## config.mk

```make
export PLATFORM = asap7
export DESIGN_NAME = fetch_sequencer
export DESIGN_NICKNAME = d
export VERILOG_FILES = /design/src/rtl/cpu_pkg.sv /design/src/rtl/pc_range_chk.sv /design/src/rtl/fetch_sequencer.sv
export SDC_FILE = /design/constraint.sdc
export NUM_CORES = 1
export LEC_CHECK = 0
export BUFFER_PORTS_ARGS = -buffer_cell BUFx2_ASAP7_75t_R
export CAP_MARGIN = 10
export CORE_ASPECT_RATIO = 0.6
export CORE_MARGIN = 2.5
export CORE_UTILIZATION = 56
export CORNER = BC
export CTS_BUF_LIST = BUFx8_ASAP7_75t_R
export DETAILED_ROUTE_END_ITERATION = 8
export MAX_ROUTING_LAYER = M5
export PLACE_DENSITY = 0.91
export RECOVER_POWER = 100
export SLEW_MARGIN = 15
export SYNTH_ARGS = -nofsm -noshare
export SYNTH_HDL_FRONTEND = slang
export SYNTH_HIERARCHICAL = 1
export SYNTH_MINIMUM_KEEP_SIZE = 0
export SYNTH_SLANG_ARGS = --single-unit
```

## constraint.sdc

```tcl
# times in ps, capacitances in fF
create_clock -name clk -period 300 [get_ports clk]
set_clock_uncertainty 10 [all_clocks]
set_input_delay 15 -clock clk [delete_from_list [all_inputs] [get_ports clk]]
set_output_delay 15 -clock clk [all_outputs]
set_load 10 [all_outputs]
```

## src/rtl/cpu_pkg.sv

```systemverilog
// Shared definitions for the pipelined MIPS core.
// Contents: the instruction-memory map (PC_RESET, IM_WORDS, IM_AW), the
// NOP encoding used for pipeline bubbles, and the fetch state enum.
package cpu_pkg;

    localparam logic [31:0] PC_RESET = 32'h0000_3000;
    localparam int unsigned IM_WORDS = 4096;
    localparam int unsigned IM_AW    = 12;
    localparam logic [31:0] NOP      = 32'h0000_0000;

    typedef enum logic {
        RUN  = 1'b0,
        HALT = 1'b1
    } fetch_state_e;

endpackage

```

## src/rtl/pc_range_chk.sv

```systemverilog
// Combinational legal-address check, shared by instruction fetch and the
// data-side address checker.
// A PC is legal when it is word aligned and lies within
// [BASE, BASE + 4*WORDS - 4]. The comparison is unsigned 32-bit, so a
// PC that wrapped past 2^32 falls below BASE and is rejected.
// Ports:
//   pc    in   32  byte address to check
//   legal out  1   1 = aligned and inside the window
module pc_range_chk
    import cpu_pkg::*;
#(
    parameter logic [31:0] BASE  = cpu_pkg::PC_RESET,
    parameter int unsigned WORDS = cpu_pkg::IM_WORDS
) (
    input  logic [31:0] pc,
    output logic        legal
);

    localparam logic [31:0] LAST = BASE + 32'(WORDS * 4) - 32'd4;

    assign legal = (pc[1:0] == 2'b00) && (pc >= BASE) && (pc <= LAST);

endmodule

```

## src/rtl/fetch_sequencer.sv

```systemverilog
// Instruction fetch sequencer for the pipelined MIPS core.
// Owns the fetch PC, addresses the instruction memory combinationally,
// captures the IF/ID pipeline register, and applies hazard stalls and
// ID-stage redirects with one architectural delay slot. Fetch halts
// (sticky until reset) on an illegal PC.
// Ports:
//   clk            in   1      clock, rising edge
//   reset          in   1      synchronous, active-high
//   stall_i        in   1      hold PC and IF/ID this cycle
//   redir_valid_i  in   1      taken branch/jump/jr in ID this cycle
//   redir_target_i in   32     redirect target byte address
//   im_addr_o      out  IM_AW  IM word address, combinational from pc_f_o
//   im_rdata_i     in   32     IM read data, same cycle
//   pc_f_o         out  32     current fetch PC
//   ifid_valid_o   out  1      IF/ID holds a real instruction
//   ifid_pc_o      out  32     PC of the IF/ID instruction
//   ifid_instr_o   out  32     IF/ID instruction word
//   fault_o        out  1      sticky: fetch halted on illegal PC
//   fault_pc_o     out  32     offending PC, valid while fault_o=1
module fetch_sequencer
    import cpu_pkg::*;
#(
    parameter logic [31:0] PC_RESET = cpu_pkg::PC_RESET,
    parameter int unsigned IM_WORDS = cpu_pkg::IM_WORDS,
    parameter int unsigned IM_AW    = cpu_pkg::IM_AW
) (
    input  logic             clk,
    input  logic             reset,
    input  logic             stall_i,
    input  logic             redir_valid_i,
    input  logic [31:0]      redir_target_i,
    output logic [IM_AW-1:0] im_addr_o,
    input  logic [31:0]      im_rdata_i,
    output logic [31:0]      pc_f_o,
    output logic             ifid_valid_o,
    output logic [31:0]      ifid_pc_o,
    output logic [31:0]      ifid_instr_o,
    output logic             fault_o,
    output logic [31:0]      fault_pc_o
);

    fetch_state_e state_q, state_d;
    logic [31:0]  pc_q, pc_d;
    logic         pend_q, pend_d;
    logic [31:0]  tgt_q, tgt_d;
    logic         ifid_valid_q, ifid_valid_d;
    logic [31:0]  ifid_pc_q, ifid_pc_d;
    logic [31:0]  ifid_instr_q, ifid_instr_d;
    logic         fault_q, fault_d;
    logic [31:0]  fault_pc_q, fault_pc_d;
    logic         pc_legal;

    pc_range_chk #(
        .BASE  (PC_RESET),
        .WORDS (IM_WORDS)
    ) u_pc_chk (
        .pc    (pc_q),
        .legal (pc_legal)
    );

    // Word offset from the IM base; bits above IM_AW are dropped by the cast.
    assign im_addr_o = IM_AW'((pc_q - PC_RESET) >> 2);

    always_comb begin
        state_d      = state_q;
        pc_d         = pc_q;
        pend_d       = pend_q;
        tgt_d        = tgt_q;
        ifid_valid_d = ifid_valid_q;
        ifid_pc_d    = ifid_pc_q;
        ifid_instr_d = ifid_instr_q;
        fault_d      = fault_q;
        fault_pc_d   = fault_pc_q;

        case (state_q)
            RUN: begin
                if (!stall_i) begin
                    if (pc_legal) begin
                        // The word fetched this cycle is the delay slot of any
                        // redirect raised now, so it is always captured.
                        ifid_valid_d = 1'b1;
                        ifid_pc_d    = pc_q;
                        ifid_instr_d = im_rdata_i;
                        // A redirect latched during a stall belongs to the branch
                        // that was held in ID and takes priority.
                        if (pend_q)
                            pc_d = tgt_q;
                        else if (redir_valid_i)
                            pc_d = redir_target_i;
                        else
                            pc_d = pc_q + 32'd4;
                        pend_d = 1'b0;
                    end else begin
                        state_d      = HALT;
                        fault_d      = 1'b1;
                        fault_pc_d   = pc_q;
                        ifid_valid_d = 1'b0;
                        ifid_pc_d    = '0;
                        ifid_instr_d = NOP;
                    end
                end else if (redir_valid_i && !pend_q) begin
                    // Only the first redirect of a stall is kept; repeats come
                    // from the same branch being held in ID.
                    pend_d = 1'b1;
                    tgt_d  = redir_target_i;
                end
            end
            HALT: begin
                // Everything holds until reset.
            end
        endcase
    end

    always_ff @(posedge clk) begin
        if (reset) begin
            state_q      <= RUN;
            pc_q         <= PC_RESET;
            pend_q       <= 1'b0;
            tgt_q        <= '0;
            ifid_valid_q <= 1'b0;
            ifid_pc_q    <= '0;
            ifid_instr_q <= '0;
            fault_q      <= 1'b0;
            fault_pc_q   <= '0;
        end else begin
            state_q      <= state_d;
            pc_q         <= pc_d;
            pend_q       <= pend_d;
            tgt_q        <= tgt_d;
            ifid_valid_q <= ifid_valid_d;
            ifid_pc_q    <= ifid_pc_d;
            ifid_instr_q <= ifid_instr_d;
            fault_q      <= fault_d;
            fault_pc_q   <= fault_pc_d;
        end
    end

    assign pc_f_o       = pc_q;
    assign ifid_valid_o = ifid_valid_q && (state_q == RUN);
    assign ifid_pc_o    = ifid_pc_q;
    assign ifid_instr_o = ifid_instr_q;
    assign fault_o      = fault_q;
    assign fault_pc_o   = fault_pc_q;

endmodule

```

* Word-level counts from Yosys, hierarchy flattened
Index checks and enable logic that the tools add are counted.
** Storage, ports and cells
- Register bits :: 164
- Bits in latches :: 0
- RAM bits :: 0
- Memory bits (read-only) :: 0
- Input bits :: 68
- Output and inout bits :: 142
- Word-level logic and storage cells :: 40
- Memories kept :: 0
** Operators by class
- Add/subtract/negate cells :: 2
- $mul :: 0
- Div/mod/pow operators :: 0
- $lt $le $gt $ge :: 2
- Eq/ne operators :: 1
- Shifts and indexed selects :: 0
- Mux-type cells :: 11
- Bitwise logic cells :: 3
- Reduce and logical (&&, ||, !) cells :: 12
** Operators with widths (number)
- 32-bit 2-to-1 mux :: 4
- 32-bit by 3-bit adder with 32-bit output, second input constant :: 1
- 32-bit by 14-bit greater-or-equal comparator with 1-bit output, second input constant :: 1
- 32-bit by 15-bit less-or-equal comparator with 1-bit output, second input constant :: 1
- 14-bit subtractor, second input constant :: 1
- 3-bit AND reduction :: 4
- 1-bit 2-to-1 mux :: 7
- 1-bit logical AND :: 4
- 1-bit NOT :: 3
- 2-bit zero test :: 1
- 2-bit by 1-bit inequality test with 1-bit output, second input constant :: 1
- 2-bit AND reduction :: 1
- 2-bit nonzero test :: 1
- 1-bit zero test :: 1

* Longest topological paths before layout
- Depth after elaboration :: 6
- Mapped depth :: 11
- Depth with buffers taken out :: 9

* Hierarchy
Netlist, hierarchy kept.
** Modules (own cells, without submodules)
- fetch_sequencer :: times used 1, cells each 905, area an instance 114.628 sq um, sequential area each 47.822 sq um
- pc_range_chk :: times used 1, cells each 8, area an instance 0.948 sq um, sequential area each 0.000 sq um

* Worst setup path before layout
OpenSTA, ideal clock, no wires.
- Path type :: reg-to-reg
- Start :: register pc_q[12] (netlist: pc_f_o[12])
- End :: register fault_pc_q[15] (netlist: fault_pc_o[15])
- Data arrival time :: 317.6 ps
- Required time :: 279.9 ps
- Setup slack :: -37.7 ps
- Cell stages (with the launch flop) :: 12
- Buffers on the path :: 3
- Path through :: DFFHQNx1 BUFx2 INVx1 AND2x2 XNOR2x2 NOR3x1 INVx1 AND3x1 BUFx2 BUFx2 NAND2x1 OA211x2
** On the way
- Word-level cells in the longest chain between the ends :: 5
** RTL lines
- from (decl) :: RTL line fetch_sequencer.sv:43 : logic [31:0] pc_q, pc_d;
- from (signal assigned) :: RTL line fetch_sequencer.sv:127 : pc_q <= pc_d;
- 32-bit by 14-bit greater-or-equal comparator with 1-bit output :: RTL line pc_range_chk.sv:21 : assign legal = (pc[1:0] == 2'b00) && (pc >= BASE) && (pc <= LAST);
- 1-bit logical AND :: RTL line pc_range_chk.sv:21
- 1-bit logical AND (*) :: RTL line pc_range_chk.sv:21
- named net pc_legal :: RTL line fetch_sequencer.sv:51 : logic pc_legal;
- 1-bit NOT (no line) (*)
- 3-bit AND reduction (no line) (*)
- to (signal assigned) :: RTL line fetch_sequencer.sv:134 : fault_pc_q <= fault_pc_d;
- to (decl) :: RTL line fetch_sequencer.sv:50 : logic [31:0] fault_pc_q, fault_pc_d;
Mark *: on every way through the listed nets, which the timed path passes. The rest lies on a longest branch.
A chain may end at the register's enable or synchronous reset.

* Final worst setup path
- Start :: register pc_q[18] (netlist: pc_f_o[18])
- End :: register pc_q[31] (netlist: pc_f_o[31])
** On the way
- Word-level cells in the longest chain between the ends :: 4
** RTL lines (RTL line)
- 32-bit by 14-bit greater-or-equal comparator with 1-bit output :: pc_range_chk.sv:21
- 1-bit logical AND :: pc_range_chk.sv:21
- 1-bit logical AND (*) :: pc_range_chk.sv:21
- named net pc_legal :: fetch_sequencer.sv:51
- 3-bit AND reduction (no line) (*)
Marks and branches as above.

==> results list <==
- Total nets after synthesis: 981
* Aggregate global routing overflow: 0
* Floorplan die height: 16.13 um
- Clock-pin slew was measured on the worst setup and hold paths at 15 ps.
* Number of cells produced by synthesis: 913
- Core area: 199.5 um2
- Worst slew pin tran: 198.0 ps
- Worst-path cell with the longest stage delay: DFFHQNx1_ASAP7_75t_R
- Num rows: 40
* Global routing M2 resource utilization: 24.32%
- Share of final-layout standard cells stronger than drive strength 1: 47.46%
- Count of different cell masters after synthesis: 33
- Stage delay of the slowest cell on the critical path: 42 ps
- Initial drt markers: 340
* Most frequent cells in the layout: BUFx2_ASAP7_75t_R (403), DFFHQNx1_ASAP7_75t_R (163), INVx1_ASAP7_75t_R (150), OA211x2_ASAP7_75t_R (82), NAND2x1_ASAP7_75t_R (79)
- At the worst endpoint, the arrival time is 328 ps.
* Number of global-route vias before repair: 9236
- Counting every sink on the clock net gives 164.
- P_leak: 0.09847 uW
- Total Neg Setup Slack: 0 ps
- Via count: 10.62k
- Number of violations of the max-capacitance limit: 0
- In this run the horizontal extent of the chip is 23.55 um.
- Power spread over the standard cell area amounts to 28260 mW/mm2.
- After global routing, the most crowded layer is M2.
- Post-route clock period utilization: 99.92%
- The number of pins exceeding their max-slew limit in the final report was 0.
* Final Net Count: 1355
- Number of vias per cell: 7.693
- Insertion delay to the later sink of the worst-skew pair: 50 ps
* Number of CTS-inserted buffers: 17
- TritonCTS built the clock tree.
- M3 usage in global routing: 20.35%
* Count of buffers inserted at the top-level ports: 209
* Initial DRT Pass Iterations: 4
* Average detailed-routed wire length per instance: 2.643 um
- Hold WC Path Type: input port to register
- M4 track demand over resource: 6.506%
- Sequence of cells on the critical path: INVx2 > OR4x1 > OR5x1 > NOR3x1 > INVx1 > OR3x1 > BUFx6f > AO21x1 > OR2x2 > OAI22x1
- The final layout contains routed wiring with a total length of 3.648 mm.
- Worst setup path category: register to register
- The average instance in the mapped netlist occupies 0.1266 um2.
- The detail route stage leaves a number of antenna-violating nets equal to 0.
- Global routing used 14.39% of the available tracks.
* Die area: 379.8 um2
- For this run, design rule violations remaining after detail routing come to 0.
- Run status: complete, no violations
- Most frequent standard cell in the layout excluding fill and tap cells: BUFx2_ASAP7_75t_R
- Total number of yosys warnings: 33
- Detailed placement ended at an HPWL of 2.503 mm.
- Number of primary I/O pins: 210
- Sequential element share of the synthesized area: 41.38%
- The number of antenna diodes in the final layout is 0.
* Synth-to-layout area growth: 29.67%
- Final critical delay including setup and external delays: 299.8 ps
* Pin count of the biggest net entering global routing: 71
- Setup violations remaining at the end of the flow were counted as 0.
- CTS H-Tree Depth: 4
* Element type at the critical path start: register
* Final estimated routing congestion in global placement: 0.6835
- In this run the worst path has a maximum fanout of 14.
- In this run the tightest slew margin relative to its limit is 38.11%.
* Effective utilization at floorplan: 57.95%
- Post-synthesis instance area: 115.6 um2
* Worst supply voltage drop on vdd: 10.51 mV
- Derived from the worst setup path, the maximum achievable clock frequency is 3336 MHz.
* Wire length of the first global-routing pass: 5.324 mm
* Worst Path Required: 329 ps
- Counting flops and latches in the post-synthesis netlist gives 164.
- Clock root buffer master: BUFx8_ASAP7_75t_R
- Maximum clock insertion buffer count: 2
- Count of final hold-check violations: 0
- Worst hold slack: 1.722 ps
- STA classifies the critical path endpoint as a register.
- Post-CTS timing repair inserted 0 buffers for setup.
[final timing paths]
path | endpoint | cells past startpoint | from | slack [ps]
setup / recovery | pc_f_o[31] | 10 | pc_f_o[18] | 0.2
setup reg to reg | pc_f_o[31] | 10 | pc_f_o[18] | 0.2
hold / removal | tgt_q[28] | 4 | redir_target_i[28] | 2
hold reg to reg | ifid_valid_q | 1 | ifid_valid_q | 33
[cell type report]
cell class              instances  area, um2
repair buffers                440      33.40
inverters                     153      6.751
well taps                      80      2.333
fillers                       904      49.59
clock inverters                15      1.735
clock buffers                  17      2.974
multi-input cells             511      54.84
flip-flops and latches        164      47.84
[power by group]
part | internal, uW | switching [uW] | total (uW)
Clock | 287 | 349 | 637
Sequential | 1170 | 102 | 1270
Combinational | 835 | 1490 | 2330
[sequential cells by signal, summed over array words and instances, names as in the netlist]
name,cells
pc_f_o,32
fault_o,1
ifid_instr_o,32
fault_pc_o,32
pend_q,1
state_q,1
tgt_q,32
ifid_valid_q,1
ifid_pc_o,32
[critical path: cells and delay by family (launching register included)]
family                 cells  cell delay, ps
AO/OA/AOI/OAI              2              31
buffers and inverters      3              53
AND/OR/NAND/NOR            5             146
flip-flops                 1              42
[routing by layer]
metal,vias up,part of all wire (%),wire length [um]
M3,1171,43,1576
M1,3823,-,-
M5,0,4.9,178
M4,173,20,726
M7,-,0,0
M6,0,0,0
M2,5449,32,1166
[through the flow]
| step | instance area (um2) | power, uW | utilization (%) | setup slack [ps] | std cells |
|---|---|---|---|---|---|
| 2_1_floorplan | 115.8 | 3021 | - | 0.3769 | 913 |
| 3_3_place_gp | 131.6 | 3411 | 65.97 | 20.97 | 1160 |
| 3_5_place_dp | 131.6 | 3431 | 65.97 | 16.62 | 1160 |
| 4_1_cts | 150.0 | 4182 | 75.20 | 9.635 | 1380 |
| 5_1_grt | 149.9 | 4321 | 75.14 | -3.058 | 1380 |
| 6_report | 149.9 | 4235 | 75.14 | 0.2404 | 1380 |
[cells by family after synthesis]
group	Yosys count	share of synthesized area [%]
compound gates	246	26.47
xor+xnor	3	0.4289
buf+inv	238	11.34
flops	164	41.38
simple gates	262	20.39
[Yosys cell counts]
master,instances,area share [%]
AND2x2_ASAP7_75t_R,15,1.1
AND3x1_ASAP7_75t_R,22,1.7
AND4x1_ASAP7_75t_R,1,0.088
AND5x1_ASAP7_75t_R,2,0.20
AO21x1_ASAP7_75t_R,30,2.3
AO221x1_ASAP7_75t_R,12,1.5
AO22x1_ASAP7_75t_R,8,0.91
AO32x1_ASAP7_75t_R,2,0.20
AOI211x1_ASAP7_75t_R,4,0.61
AOI21x1_ASAP7_75t_R,13,1.3
AOI221x1_ASAP7_75t_R,8,1.4
AOI22x1_ASAP7_75t_R,56,7.1
BUFx2_ASAP7_75t_R,82,5.2
BUFx6f_ASAP7_75t_R,3,0.38
DFFHQNx1_ASAP7_75t_R,164,41
INVx1_ASAP7_75t_R,153,5.8
NAND2x1_ASAP7_75t_R,80,6.1
NOR2x1_ASAP7_75t_R,75,5.7
NOR3x1_ASAP7_75t_R,1,0.14
OA211x2_ASAP7_75t_R,82,8.3
OA21x2_ASAP7_75t_R,26,2.3
OA222x2_ASAP7_75t_R,1,0.15
OA22x2_ASAP7_75t_R,1,0.13
OAI21x1_ASAP7_75t_R,2,0.20
OAI22x1_ASAP7_75t_R,1,0.13
OR2x2_ASAP7_75t_R,10,0.76
OR3x1_ASAP7_75t_R,25,1.9
OR3x2_ASAP7_75t_R,1,0.088
OR4x1_ASAP7_75t_R,27,2.4
OR5x1_ASAP7_75t_R,3,0.30
XNOR2x1_ASAP7_75t_R,1,0.15
XNOR2x2_ASAP7_75t_R,1,0.14
XOR2x2_ASAP7_75t_R,1,0.14
[repair_timing]
action	CTS	global route
hold endpoints to repair	81	0
hold buffers	188	0
gates resized for setup	0	2
endpoints found under the setup margin	0	18
Note: power is estimated with default switching activity, not from simulation.
